===== src/rtl/maxnet_pkg.sv =====
`default_nettype none
// ============================================================================
// Module      : maxnet_pkg
// Description : Shared FSM state encoding and default sizing for the maxnet
//               activation feeder.
// Revision    : 1.0 - initial release
// ============================================================================
package maxnet_pkg;

    localparam int c_N_DEFAULT       = 4;
    localparam int c_DATA_W_DEFAULT  = 8;
    localparam int c_RES_W_DEFAULT   = 5;
    localparam int c_TIMEOUT_DEFAULT = 255;

    typedef enum logic [1:0] {
        ST_LOAD = 2'd0,
        ST_FIRE = 2'd1,
        ST_WAIT = 2'd2,
        ST_OUT  = 2'd3
    } state_t;

endpackage
`default_nettype wire


===== src/rtl/maxnet_feeder_if.sv =====
`default_nettype none
// ============================================================================
// Module      : maxnet_feeder_if
// Description : Upstream activation, maxnet and downstream result signals of
//               the feeder, bundled with modports for each side.
// Revision    : 1.0 - initial release
// ============================================================================
interface maxnet_feeder_if #(
    parameter int N      = maxnet_pkg::c_N_DEFAULT,
    parameter int DATA_W = maxnet_pkg::c_DATA_W_DEFAULT,
    parameter int RES_W  = maxnet_pkg::c_RES_W_DEFAULT
) ();

    logic                  in_valid;
    logic [DATA_W-1:0]     in_data;
    logic                  in_ready;
    logic                  mx_start;
    logic [N*DATA_W-1:0]   mx_data;
    logic                  mx_done;
    logic [RES_W-1:0]      mx_result;
    logic                  res_valid;
    logic [RES_W-1:0]      res_data;
    logic                  res_err;
    logic                  res_ready;
    logic                  busy;

    // Feeder side
    modport slave (
        input  in_valid, in_data, mx_done, mx_result, res_ready,
        output in_ready, mx_start, mx_data, res_valid, res_data, res_err, busy
    );

    // Environment side: upstream source, maxnet core and downstream sink
    modport master (
        output in_valid, in_data, mx_done, mx_result, res_ready,
        input  in_ready, mx_start, mx_data, res_valid, res_data, res_err, busy
    );

endinterface
`default_nettype wire


===== src/rtl/feeder_slot_bank.sv =====
`default_nettype none
// ============================================================================
// Module      : feeder_slot_bank
// Description : N activation registers, one written per enabled cycle at the
//               given index, all presented on a flat read bus.
// Revision    : 1.0 - initial release
// ============================================================================
module feeder_slot_bank #(
    parameter int N      = maxnet_pkg::c_N_DEFAULT,
    parameter int DATA_W = maxnet_pkg::c_DATA_W_DEFAULT,
    parameter int IDX_W  = $clog2(maxnet_pkg::c_N_DEFAULT)
) (
    input  wire logic                clk,
    input  wire logic                rst,
    input  wire logic                we,
    input  wire logic [IDX_W-1:0]    idx,
    input  wire logic [DATA_W-1:0]   wdata,
    output logic      [N*DATA_W-1:0] rdata
);

    for (genvar k = 0; k < N; k++) begin : g_slot
        logic [DATA_W-1:0] r_slot;

        always_ff @(posedge clk or negedge rst) begin
            if (!rst) begin
                r_slot <= '0;
            end else if (we && (idx == IDX_W'(k))) begin
                r_slot <= wdata;
            end
        end

        assign rdata[k*DATA_W +: DATA_W] = r_slot;
    end

endmodule
`default_nettype wire


===== src/rtl/maxnet_feeder.sv =====
`default_nettype none
// ============================================================================
// Module      : maxnet_feeder
// Description : Buffers N activations, fires maxnet, waits for its result
//               under a watchdog and hands the result downstream.
// Revision    : 1.0 - initial release
// ============================================================================
module maxnet_feeder
    import maxnet_pkg::*;
#(
    parameter int N       = c_N_DEFAULT,
    parameter int DATA_W  = c_DATA_W_DEFAULT,
    parameter int RES_W   = c_RES_W_DEFAULT,
    parameter int TIMEOUT = c_TIMEOUT_DEFAULT
) (
    input  wire logic         clk,
    input  wire logic         rst,
    maxnet_feeder_if.slave    bus
);

    localparam int IDX_W = $clog2(N);
    localparam int WD_W  = $clog2(TIMEOUT + 1);

    localparam logic [IDX_W-1:0] c_idx_last = IDX_W'(N - 1);
    localparam logic [WD_W-1:0]  c_timeout  = WD_W'(TIMEOUT);

    state_t             r_state;
    logic [IDX_W-1:0]   r_idx;
    logic [WD_W-1:0]    r_wd;
    logic [RES_W-1:0]   r_res_data;
    logic               r_res_err;

    logic               w_in_ready;
    logic               w_accept;
    logic [WD_W-1:0]    w_wd_next;
    logic [N*DATA_W-1:0] w_slots;

    // Gated by reset so upstream never sees ready while the block is held.
    assign w_in_ready = rst && (r_state == ST_LOAD);
    assign w_accept   = w_in_ready && bus.in_valid;
    assign w_wd_next  = r_wd + 1'b1;

    always_ff @(posedge clk or negedge rst) begin
        if (!rst) begin
            r_state    <= ST_LOAD;
            r_idx      <= '0;
            r_wd       <= '0;
            r_res_data <= '0;
            r_res_err  <= 1'b0;
        end else begin
            case (r_state)
                ST_LOAD: begin
                    if (w_accept) begin
                        if (r_idx == c_idx_last) begin
                            r_idx   <= '0;
                            r_state <= ST_FIRE;
                        end else begin
                            r_idx <= r_idx + 1'b1;
                        end
                    end
                end
                ST_FIRE: begin
                    r_wd    <= '0;
                    r_state <= ST_WAIT;
                end
                ST_WAIT: begin
                    r_wd <= w_wd_next;
                    // A completion in the expiry cycle still takes priority.
                    if (bus.mx_done) begin
                        r_res_data <= bus.mx_result;
                        r_res_err  <= 1'b0;
                        r_state    <= ST_OUT;
                    end else if (w_wd_next == c_timeout) begin
                        r_res_data <= '1;
                        r_res_err  <= 1'b1;
                        r_state    <= ST_OUT;
                    end
                end
                ST_OUT: begin
                    if (bus.res_ready) begin
                        r_state <= ST_LOAD;
                    end
                end
                default: begin
                    r_state <= ST_LOAD;
                end
            endcase
        end
    end

    feeder_slot_bank #(
        .N      (N),
        .DATA_W (DATA_W),
        .IDX_W  (IDX_W)
    ) u_slot_bank (
        .clk   (clk),
        .rst   (rst),
        .we    (w_accept),
        .idx   (r_idx),
        .wdata (bus.in_data),
        .rdata (w_slots)
    );

    assign bus.in_ready  = w_in_ready;
    assign bus.mx_start  = (r_state == ST_FIRE);
    assign bus.mx_data   = w_slots;
    assign bus.res_valid = (r_state == ST_OUT);
    assign bus.res_data  = r_res_data;
    assign bus.res_err   = r_res_err;
    assign bus.busy      = (r_state != ST_LOAD);

endmodule
`default_nettype wire


===== src/flat_wrapper.sv =====
// flat-port wrapper written by rule: the top's interface ports become plain ports
module maxnet_feeder_flat import maxnet_pkg::*;
#(
    parameter int N       = c_N_DEFAULT,
    parameter int DATA_W  = c_DATA_W_DEFAULT,
    parameter int RES_W   = c_RES_W_DEFAULT,
    parameter int TIMEOUT = c_TIMEOUT_DEFAULT
)
  (clk, rst, bus_in_valid, bus_in_data, bus_mx_done, bus_mx_result, bus_res_ready, bus_in_ready, bus_mx_start, bus_mx_data, bus_res_valid, bus_res_data, bus_res_err, bus_busy);
  maxnet_feeder_if #(.N(N), .DATA_W(DATA_W), .RES_W(RES_W)) bus_i ();
  input  wire logic clk;
  input  wire logic rst;
  input wire logic [$bits(bus_i.in_valid)-1:0] bus_in_valid;
  input wire logic [$bits(bus_i.in_data)-1:0] bus_in_data;
  input wire logic [$bits(bus_i.mx_done)-1:0] bus_mx_done;
  input wire logic [$bits(bus_i.mx_result)-1:0] bus_mx_result;
  input wire logic [$bits(bus_i.res_ready)-1:0] bus_res_ready;
  output wire logic [$bits(bus_i.in_ready)-1:0] bus_in_ready;
  output wire logic [$bits(bus_i.mx_start)-1:0] bus_mx_start;
  output wire logic [$bits(bus_i.mx_data)-1:0] bus_mx_data;
  output wire logic [$bits(bus_i.res_valid)-1:0] bus_res_valid;
  output wire logic [$bits(bus_i.res_data)-1:0] bus_res_data;
  output wire logic [$bits(bus_i.res_err)-1:0] bus_res_err;
  output wire logic [$bits(bus_i.busy)-1:0] bus_busy;
  assign bus_i.in_valid = bus_in_valid;
  assign bus_i.in_data = bus_in_data;
  assign bus_i.mx_done = bus_mx_done;
  assign bus_i.mx_result = bus_mx_result;
  assign bus_i.res_ready = bus_res_ready;
  assign bus_in_ready = bus_i.in_ready;
  assign bus_mx_start = bus_i.mx_start;
  assign bus_mx_data = bus_i.mx_data;
  assign bus_res_valid = bus_i.res_valid;
  assign bus_res_data = bus_i.res_data;
  assign bus_res_err = bus_i.res_err;
  assign bus_busy = bus_i.busy;
  maxnet_feeder #(.N(N), .DATA_W(DATA_W), .RES_W(RES_W), .TIMEOUT(TIMEOUT)) u_core (.clk(clk), .rst(rst), .bus(bus_i));
endmodule

===== config.mk =====
export PLATFORM = asap7
export DESIGN_NAME = maxnet_feeder_flat
export DESIGN_NICKNAME = d
export VERILOG_FILES = /design/src/rtl/maxnet_pkg.sv /design/src/rtl/maxnet_feeder_if.sv /design/src/rtl/feeder_slot_bank.sv /design/src/rtl/maxnet_feeder.sv /design/src/flat_wrapper.sv
export SDC_FILE = /design/constraint.sdc
export NUM_CORES = 1
export LEC_CHECK = 0
export ABC_AREA = 1
export BUFFER_PORTS_ARGS = -buffer_cell BUFx4_ASAP7_75t_R
export CORE_MARGIN = 1
export CORE_UTILIZATION = 55
export CORNER = BC
export DETAILED_ROUTE_END_ITERATION = 10
export MAX_ROUTING_LAYER = M5
export PLACE_DENSITY = 0.8
export SETUP_SLACK_MARGIN = 15.0
export SLEW_MARGIN = 10
export SYNTH_ARGS = -nofsm -noshare
export SYNTH_HDL_FRONTEND = slang
export SYNTH_SLANG_ARGS = --single-unit

===== constraint.sdc =====
# times in ps, capacitances in fF
create_clock -name clk -period 495 [get_ports clk]
set_clock_uncertainty 15 [all_clocks]
set_input_delay 123.75 -clock clk [delete_from_list [all_inputs] [get_ports clk]]
set_output_delay 123.75 -clock clk [all_outputs]
set_load 2 [all_outputs]

==> out/metrics.yaml, run 1 <==
worst_setup_path:
  rr_startpoint: "u_core.r_state[0]$_DFFE_PN0P_"
  path_class: "input port to primary output"
  r2r_end: "u_core.u_slot_bank.g_slot[2].r_slot[7]$_DFFE_PN0P_"
  r2r_setup_slack_ps: 246
  startpoint_type: "input port"
  worstPathMaxFanout: 52
  end_kind: "primary output"
  cp.arrival_ps: 225
  worstRegToRegCells: 3
  cp.required_ps: 356
finish:
  final_util_pct: 70.4
  finalNonFillerCells: 428
  drive_gt1_share_pct: 25.0
  syn_to_final_growth_pct: 25.3
  antenna_cells: 0
  nets: 385
sta:
  max_slew_margin_pct: 67.6
  fin_tns_setup_ps: 0
  rsz0062_at_grt: "false"
  tightest_slew_ps: 104
  period_minus_slack_ps: 363
  drv_slew: 0
  finalCritPeriodShare_pct: 73.4
  max_freq_ghz: 2.75
  hold_viol: 0
  setup_viol: 0
placed_design:
  io_buffers: 59
  dp_hpwl_um: 470
  dp_cells: 420
  gp_congestion: 0.563
floorplan:
  die_w_um: 10.2
  start_util_pct: 56.2
  ios: 60
  row_count: 30
  die_h_um: 10.2
  core_um2: 66.5
  dieArea_um2: 105
run:
  drv_cap: 0
min_path:
  hold_end: "u_core.bus.res_err$_DFFE_PN0P_"
  holdPathStages: 1
  hold_path.class: "flip-flop to flip-flop"
  min_from: "u_core.bus.res_err$_DFFE_PN0P_"
synthesis:
  synth_area_leaders: "DFFASRHQNx1 51%, AO21x1 8.4%, NOR2x1 8.0%, INVx1 7.0%, AND3x1 3.5%"
  syn_inst: 260
  yosys.cell_types.count: 23
  netlist_area_um2: 37.4
  synth_top_area_share_pct: 50.7
  yosys_warnings: 1
  avgSynthCellArea_um2: 0.144
  ys_ff_latch: 50
  synth_largest_area_cell: "DFFASRHQNx1"
  yosysSeqAreaShare_pct: 50.7
grt:
  grt_overflow: 0
  grt.busiest_layer: "M2"
  use_m3_pct: 13.3
  grt_use_m4_pct: 2.68
  grt_max_degree: 53
  grt_pass1_vias: 2197
  grt_first_pass_wirelength_um: 988
  grt_use_total_pct: 9.80
  use_m2_pct: 18.5
route:
  wl_m2_um: 238
  m4_length_um: 66
  routed_wl_um: 605
  first_pass_iters: 2
  drt_iter0_drc: 54
  drtAntennaViolNets: 0
  drc: 0
  dr_wl_m3_um: 268
  wl_per_cell_um: 1.41
  viasPerCell: 5.64
  vias: 2414
power_and_ir_drop:
  p_comb_share_pct: 48.7
  p_int_mw: 0.457
  switching_share_pct: 36.9
  p_leak_nw: 22.1
  pwr-share-clk_pct: 10.8
  ir_worst_vdd_uv: 3520
  switchingPower_mw: 0.267
  power_mw: 0.724
  p_per_area_nw_per_um2: 15500
  seqPwrFrac_pct: 40.5
cts:
  cts_resized: 0
  cts_setup_buffers: 0
  htree_levels: 2
  cts_buffers: 5
  clock-sinks: 50
  path_clk_slew_ps: 33
  clock_path_buffers: 2
  cts_tree: "done"
  cts-root-buf: "BUFx2"
  clkLatencyLatePin_ps: 44
  postCtsHoldBufs: 0
outcome:
  status: "completed"
## layout by cell type (no fill, tap or decap), types with 2 or more instances in the layout
| cell type | count |
|---|---|
| AOI21x1 | 10 |
| AO22x1 | 3 |
| BUFx4 | 59 |
| NAND2x1 | 8 |
| NOR3x1 | 3 |
| INVx1 | 60 |
| DFFASRHQNx1 | 50 |
| AND2x2 | 8 |
| AND3x1 | 15 |
| XOR2x2 | 7 |
| BUFx2 | 5 |
| OAI21x1 | 2 |
| TIEHIx1 | 50 |
| AND2x4 | 2 |
| NAND3x1 | 4 |
| NOR2x1 | 34 |
| NOR2x2 | 4 |
| AO21x1 | 36 |
## worst max-delay path, stage by stage
cell and delay [ps]:
BUFx4 39, AND3x1 24, BUFx4 19
## how the worst max path moves through the flow
stage                     startpoint           end  slack [ps]  depth (start not counted)
after CTS                        rst  bus_in_ready         136                          3
after floorplan                  rst  bus_in_ready         212                          1
after global routing             rst  bus_in_ready         130                          3
after global placement           rst  bus_in_ready         137                          3
after detailed placement         rst  bus_in_ready         137                          3
final                            rst  bus_in_ready         132                          3
## sequential cells by signal, indices dropped and copies added (netlist names)
signal	count
u_core.r_state	2
u_core.bus.res_err	1
u_core.bus.res_data	5
u_core.u_slot_bank.g_slot.r_slot	32
u_core.r_idx	2
u_core.r_wd	8
## metal layers
| layer | share of wire [%] | up-vias |
|---|---|---|
| M6 | 0 | 0 |
| M2 | 39 | 1282 |
| M3 | 44 | 137 |
| M4 | 11 | 38 |
| M1 | - | 957 |
| M7 | 0 | - |
| M5 | 5.3 | 0 |
## through the flow
stage	cell area (µm²)	hold WS, ps	setup slack [ps]
3_5_place_dp	45.9	24.6	137
6_report	46.8	24.8	132
3_3_place_gp	45.9	24.3	137
5_1_grt	46.8	26.4	130
2_1_floorplan	39.5	23.0	212
4_1_cts	46.8	25.1	136
## cells in the mapped netlist, drive strengths merged
| library cell | instances |
|---|---|
| AND4 | 1 |
| NOR3 | 3 |
| TIEHI | 1 |
| BUF | 8 |
| AO21 | 37 |
| OAI21 | 2 |
| DFFASRHQN | 50 |
| NOR2 | 38 |
| XOR2 | 7 |
| AND2 | 10 |
| AO32 | 1 |
| INV | 60 |
| OA21 | 1 |
| AOI21 | 10 |
| NAND3 | 4 |
| AND3 | 15 |
| AO22 | 3 |
| NAND2 | 9 |
## cells by family (layout without fill, tap and decap cells)
family / after synthesis / after routing / synth area share, %
DFF: 50 / 50 / 50.7
and+or+nand+nor: 80 / 80 / 21.3
other: 1 / 50 / 0.117
AOI/OAI and AO/OA: 54 / 54 / 14.1
xor gates and xnor gates: 7 / 7 / 3.01
buffers and inverters: 68 / 127 / 10.8
## final cells by class
class | instances | area, µm²
sequential | 50 | 19.0
clock inverter | 2 | 0.394
timing repair buffer | 59 | 6.02
fill | 368 | 19.7
tie | 50 | 2.19
multi-input combinational | 141 | 14.3
tap | 60 | 1.75
inverter | 60 | 2.62
clock buffer | 6 | 0.539
## power groups by stage
stage | clock network (mW) | registers [mW] | logic, mW
6_report | 0.0780 | 0.293 | 0.353
5_1_grt | 0.0831 | 0.298 | 0.369
4_1_cts | 0.0788 | 0.294 | 0.356
3_5_place_dp | 0 | 0.298 | 0.355
3_3_place_gp | 0 | 0.298 | 0.352
2_1_floorplan | 0 | 0.288 | 0.241
Note: power is estimated with default switching activity, not from simulation.
==> run 2: changes to the inputs <==
==> constraint.sdc (replaced) <==
# times in ps, capacitances in fF
create_clock -name clk -period 380 [get_ports clk]
set_clock_uncertainty 15 [all_clocks]
set_input_delay 95 -clock clk [delete_from_list [all_inputs] [get_ports clk]]
set_output_delay 95 -clock clk [all_outputs]
set_load 2 [all_outputs]
==> out/metrics.yaml, run 2 (same netlist as run 1, synthesis figures left out) <==
outcome:
  status: "completed"
cts:
  cts_resized: 0  # unchanged
  cts_setup_buffers: 0  # unchanged
  cts-root-buf: "BUFx2"
  cts_buffers: 5  # unchanged
  htree_levels: 2  # unchanged
  postCtsHoldBufs: 0  # unchanged
  clkLatencyLatePin_ps: 43  # about the same
  path_clk_slew_ps: 34  # about the same
  cts_tree: "done"
  clock_path_buffers: 2  # unchanged
  clock-sinks: 50  # unchanged
sta:
  drv_slew: 0  # unchanged
  max_slew_margin_pct: 68.2  # +0.53 points
  period_minus_slack_ps: 286
  hold_viol: 0  # unchanged
  tightest_slew_ps: 102  # -1.69 ps
  setup_viol: 0  # unchanged
  finalCritPeriodShare_pct: 75.2
  rsz0062_at_grt: "false"
  final_critical_path_setup_slack_ps: 94.1  # -37.6 ps
  fin_tns_setup_ps: 0  # unchanged
  max_freq_ghz: 3.50
power_and_ir_drop:
  switchingPower_mw: 0.351  # +31%
  pwr-share-clk_pct: 10.7  # about the same
  p_per_area_nw_per_um2: 20200  # +30%
  p_leak_nw: 22.2  # +0.29%
  p_int_mw: 0.596  # +30%
  p_comb_share_pct: 48.9  # +0.2 points
  switching_share_pct: 37.1  # +0.19 points
  ir_worst_vdd_uv: 4640  # +32%
  seqPwrFrac_pct: 40.4  # about the same
finish:
  final_cell_mix: "60 x INVx1, 59 x BUFx4, 50 x DFFASRHQNx1, 50 x TIEHIx1, 36 x AO21x1"
  multi_input_area_um2: 14.3  # unchanged
  largest_register_ffs: 32  # unchanged
  syn_to_final_growth_pct: 25.5
  final_util_pct: 70.5  # +0.13 points
  antenna_cells: 0  # unchanged
  top_register: "u_core.u_slot_bank.g_slot.r_slot"
  nets: 386  # +0.26%
  ff_latch_area_um2: 19.0  # unchanged
  num-fill-cells: 369  # +0.27%
  mostFrequentLayoutCell: "INVx1"
  drive_gt1_share_pct: 25.2  # +0.20 points
worst_setup_path:
  cp_slowest_cell: "DFFASRHQNx1"
  crit_path_cell_trace: "INVx1 -> NOR2x1 -> BUFx4"
  cpPeakStageDelay_ps: 59  # +19 ps
  r2r_end: "u_core.u_slot_bank.g_slot[2].r_slot[7]$_DFFE_PN0P_"
  end_kind: "primary output"
  cp_top_family: "flip-flops"
  path_class: "flip-flop to primary output"
  r2r_setup_slack_ps: 129  # -117 ps
  cp.required_ps: 270  # -86 ps
  worstRegToRegCells: 3  # unchanged
  rr_startpoint: "u_core.r_state[0]$_DFFE_PN0P_"
  cp.arrival_ps: 176  # -49 ps
  timing.critical_path.from: "u_core.r_state[1]$_DFFE_PN0P_"
  worstPathMaxFanout: 5  # -90%
  crit_buf_inv: 2  # unchanged
  startpoint_type: "flip-flop"
route:
  drt_iter0_drc: 22  # -59%
  drtAntennaViolNets: 0  # unchanged
  first_pass_iters: 2  # unchanged
  wl_per_cell_um: 1.54  # +8.7%
  route.top_layer_used: "M5"
  vias: 2461  # +1.9%
  viasPerCell: 5.74  # +1.7%
  dr_wl_m3_um: 304  # +13%
  wl_m2_um: 252  # +5.9%
  m4_length_um: 69  # +4.5%
  routed_wl_um: 659  # +8.9%
  drc: 0  # unchanged
floorplan:
  die_w_um: 10.2  # unchanged
  core_um2: 66.5  # unchanged
  dieArea_um2: 105  # unchanged
  row_count: 30  # unchanged
  ios: 60  # unchanged
  start_util_pct: 56.2  # unchanged
  die_h_um: 10.2  # unchanged
placed_design:
  gp_congestion: 0.558  # -0.89%
  place_ws_ps: 83.8  # -53.1 ps
  dp_hpwl_um: 511  # +8.7%
  io_buffers: 59  # unchanged
min_path:
  holdPathStages: 1  # unchanged
  hold_path.class: "flip-flop to flip-flop"
  hold_end: "u_core.bus.res_data[1]$_DFFE_PN0P_"
  min_from: "u_core.bus.res_data[1]$_DFFE_PN0P_"
grt:
  grt_overflow: 0  # unchanged
  grt_use_total_pct: 10.7  # +0.87 points
  grt_pass1_vias: 2342  # +6.6%
  grt_max_degree: 39  # -26%
  grt_first_pass_wirelength_um: 1070  # +8.0%
run:
  drv_cap: 0  # unchanged
## run 2: cell count changes in the layout (fill, tap and decap cells not counted), sizes merged
cell  change
BUF       +1
## run 2: power by group through the flow
stage,Clock (mW),Combinational (mW),Sequential (mW)
after floorplan,0,0.313,0.375
after global placement,0,0.459,0.389
after detailed placement,0,0.465,0.389
after CTS,0.102,0.467,0.383
after global routing,0.108,0.485,0.389
final,0.102,0.463,0.383
## run 2: metrics by stage
stage / cells / hold WS [ps] / power [mW] / area (µm²)
2_1_floorplan: 309 / 23.0 / 0.688 / 39.5
3_3_place_gp: 421 / 24.0 / 0.848 / 46.0
3_5_place_dp: 421 / 24.4 / 0.854 / 46.0
4_1_cts: 429 / 25.2 / 0.952 / 46.9
5_1_grt: 429 / 26.1 / 0.981 / 46.9
6_report: 429 / 25.1 / 0.947 / 46.9
## run 2: area by class of cell
type                       instances  share of cell area, %
clock buffer                       6                   1.15
sequential                        50                   40.4
inverter                          60                   5.60
timing repair buffer              60                   13.0
clock inverter                     2                  0.840
multi-input combinational        141                   30.6
tie                               50                   4.66
tap                               60                   3.73
## run 2: worst max path at each step
stage               slack (ps)                                                  to  cells after the start
detailed placement          84  u_core.u_slot_bank.g_slot[2].r_slot[7]$_DFFE_PN0P_                      4
floorplan                  150                       u_core.r_state[0]$_DFFE_PN0P_                      7
CTS                         93                                        bus_mx_start                      3
global route                84                                        bus_mx_start                      3
global placement            88  u_core.u_slot_bank.g_slot[2].r_slot[7]$_DFFE_PN0P_                      4
finish                      94                                        bus_mx_start                      3
## run 2: metal layers
metal | GRT usage [%] | up-vias
M7 | - | -
M6 | - | 0
M5 | 2.84 | 0
M4 | 3.08 | 40
M3 | 15.3 | 138
M2 | 19.2 | 1324
M1 | - | 959
## run 2: worst register-to-register path, stage by stage (launching register included)
cell,delay [ps]
DFFASRHQNx1,72
AND4x2,56
AND3x1,66
AO21x2,30
==> run 3: changes to the inputs <==
--- a/config.mk
+++ b/config.mk
@@ -8,11 +8,11 @@
 export ABC_AREA = 1
 export BUFFER_PORTS_ARGS = -buffer_cell BUFx4_ASAP7_75t_R
 export CORE_MARGIN = 1
-export CORE_UTILIZATION = 55
+export CORE_UTILIZATION = 50
 export CORNER = BC
 export DETAILED_ROUTE_END_ITERATION = 10
 export MAX_ROUTING_LAYER = M5
-export PLACE_DENSITY = 0.8
+export PLACE_DENSITY = 0.77
 export SETUP_SLACK_MARGIN = 15.0
 export SLEW_MARGIN = 10
 export SYNTH_ARGS = -nofsm -noshare
==> constraint.sdc (replaced) <==
# times in ps, capacitances in fF
create_clock -name clk -period 250 [get_ports clk]
set_clock_uncertainty 15 [all_clocks]
set_input_delay 62.5 -clock clk [delete_from_list [all_inputs] [get_ports clk]]
set_output_delay 62.5 -clock clk [all_outputs]
set_load 2 [all_outputs]
==> out/metrics.yaml, run 3 (same netlist as run 1, synthesis figures left out) <==
route:
  first_pass_iters: 2  # unchanged
  vias: 2491  # +1.2%
  dr_wl_m3_um: 293  # -3.6%
  m4_length_um: 84  # +22%
  drtAntennaViolNets: 0  # unchanged
  routed_wl_um: 657  # -0.30%
  drc: 0  # unchanged
  drt_iter0_drc: 82  # +270%
  wl_m2_um: 256  # +1.6%
  viasPerCell: 5.65  # -1.5%
  wl_per_cell_um: 1.49  # -3.0%
sta:
  max_slew_margin_pct: 68.8  # +0.63 points
  period_minus_slack_ps: 230
  hold_viol: 0  # unchanged
  hold_ws_ps: 5.80  # -19.3 ps
  tightest_slew_ps: 99.9  # -2.03 ps
  finalCritPeriodShare_pct: 92.1
  rsz0062_at_grt: "true"
  fin_tns_setup_ps: 0  # unchanged
  drv_slew: 0  # unchanged
  max_freq_ghz: 4.34
  setup_viol: 0  # unchanged
power_and_ir_drop:
  p_per_area_nw_per_um2: 30800  # +52%
  power_mw: 1.47  # +56%
  switchingPower_mw: 0.551  # +57%
  p_leak_nw: 23.0  # +3.8%
  switching_share_pct: 37.4  # +0.31 points
  ir_worst_vdd_uv: 7290  # +57%
  seqPwrFrac_pct: 38.7  # -1.7 points
  p_int_mw: 0.923  # +55%
  p_comb_share_pct: 51.3  # +2.4 points
  pwr-share-clk_pct: 10.0  # -0.7 points
finish:
  nets: 396  # +2.6%
  syn_to_final_growth_pct: 28.1
  num-fill-cells: 387  # +4.9%
  final_util_pct: 66.6  # -3.9 points
  antenna_cells: 0  # unchanged
  final_cell_mix: "59 x INVx1, 56 x BUFx4, 50 x DFFASRHQNx1, 50 x TIEHIx1, 36 x AO21x1"
  mostFrequentLayoutCell: "INVx1"
  drive_gt1_share_pct: 27.4  # +2.2 points
  top_register: "u_core.u_slot_bank.g_slot.r_slot"
  stdcell_area_um2: 47.9  # +2.1%
  largest_register_ffs: 32  # unchanged
grt:
  grt_overflow: 0  # unchanged
  grt_pass1_vias: 2326  # -0.68%
  grt_max_degree: 47  # +21%
  grt_first_pass_wirelength_um: 1100  # +3.0%
  grt_use_total_pct: 9.80  # -0.86 points
floorplan:
  start_util_pct: 52.0  # -4.2 points
  row_count: 31  # +3.3%
  die_w_um: 10.6  # +3.9%
  ios: 60  # unchanged
  die_h_um: 10.6  # +3.9%
  core_um2: 71.9  # +8.1%
  dieArea_um2: 113  # +8.0%
cts:
  clkLatencyLatePin_ps: 44  # +2 ps
  clock-sinks: 50  # unchanged
  cts_tree: "done"
  path_clk_slew_ps: 38  # +4 ps
  cts_buffers: 5  # unchanged
  cts-root-buf: "BUFx2"
  htree_levels: 2  # unchanged
  clock_path_buffers: 2  # unchanged
worst_setup_path:
  end_kind: "primary output"
  cp.arrival_ps: 153  # -23 ps
  startpoint_type: "flip-flop"
  cp.required_ps: 173  # -98 ps
  path_class: "flip-flop to primary output"
  worstPathMaxFanout: 5  # unchanged
placed_design:
  gp_congestion: 0.557  # -0.16%
  io_buffers: 59  # unchanged
  placed_area_um2: 46.3  # +0.70%
  dp_hpwl_um: 500  # -2.3%
run:
  drv_cap: 0  # unchanged
min_path:
  hold_path.class: "input port to async pin"
outcome:
  status: "completed"
==> run 3: cell count changes in the layout (fill, tap and decap cells not counted), sizes merged <==
cell | previous run | this run
BUF | 66 | 75
INV | 61 | 62
==> run 3: final cells by class <==
cell class / instances / area, µm² / area share, %
Sequential cell: 50 / 19.0 / 39.6
Multi-Input combinational cell: 141 / 14.4 / 30.1
Timing Repair Buffer: 70 / 7.01 / 14.7
Inverter: 60 / 2.64 / 5.51
Tie cell: 50 / 2.19 / 4.57
Tap cell: 62 / 1.81 / 3.78
Clock inverter: 3 / 0.510 / 1.07
Clock buffer: 5 / 0.365 / 0.761
==> run 3: through the flow <==
step / setup slack (ps) / cells
CTS: 13.0 / 439
global route: 13.7 / 441
global placement: 20.2 / 426
floorplan: 46.3 / 309
finish: 19.8 / 441
detailed placement: 19.4 / 426
==> run 3: path summary, 6_finish.rpt <==
kind	from	end	slack (ps)	cells past startpoint
max	u_core.r_state[0]$_DFFE_PN0P_	bus_res_valid	20	4
min	rst	u_core.u_slot_bank.g_slot[2].r_slot[6]$_DFFE_PN0P_	6	2
max reg2reg	u_core.r_wd[0]$_DFFE_PN0P_	u_core.bus.res_data[0]$_DFFE_PN0P_	26	7
min reg2reg	u_core.bus.res_data[1]$_DFFE_PN0P_	u_core.bus.res_data[1]$_DFFE_PN0P_	25	1
max in group asynchronous	rst	u_core.u_slot_bank.g_slot[1].r_slot[7]$_DFFE_PN0P_	145	3
min in group clk	bus_in_data[1]	u_core.u_slot_bank.g_slot[0].r_slot[1]$_DFFE_PN0P_	19	2
==> run 3: power groups by stage <==
stage	clock network [mW]	registers, mW	logic (mW)
after floorplan	0	0.570	0.476
after global placement	0	0.583	0.713
after detailed placement	0	0.583	0.720
after CTS	0.150	0.571	0.750
after global routing	0.157	0.578	0.792
final	0.148	0.570	0.756
==> run 3: what timing repair did <==
| item | in CTS | in global routing |
|---|---|---|
| pin swaps | 1 | 1 |
| endpoints found under the setup margin | 2 | 3 |
| setup buffers | 4 | 2 |
| cloned | 0 | 0 |
| hold endpoints to repair | 4 | 0 |
| hold buffers | 1 | 0 |
| gates resized for setup | 3 | 2 |
==> run 3: per-layer routing <==
layer  vias to the layer above  part of all wire [%]  GRT usage, %
M7                           -                     0             -
M6                           0                     0             -
M5                           0                   3.5          2.33
M4                          34                    13          2.96
M3                         152                    45          13.6
M2                        1326                    39          18.4
M1                         979                     -             -
==> run 3: critical path, stage by stage, from the launching register on <==
cell and delay [ps]:
DFFASRHQNx1 49, BUFx3 20, BUFx3 14, NOR2x1 10
BUFx4f 15
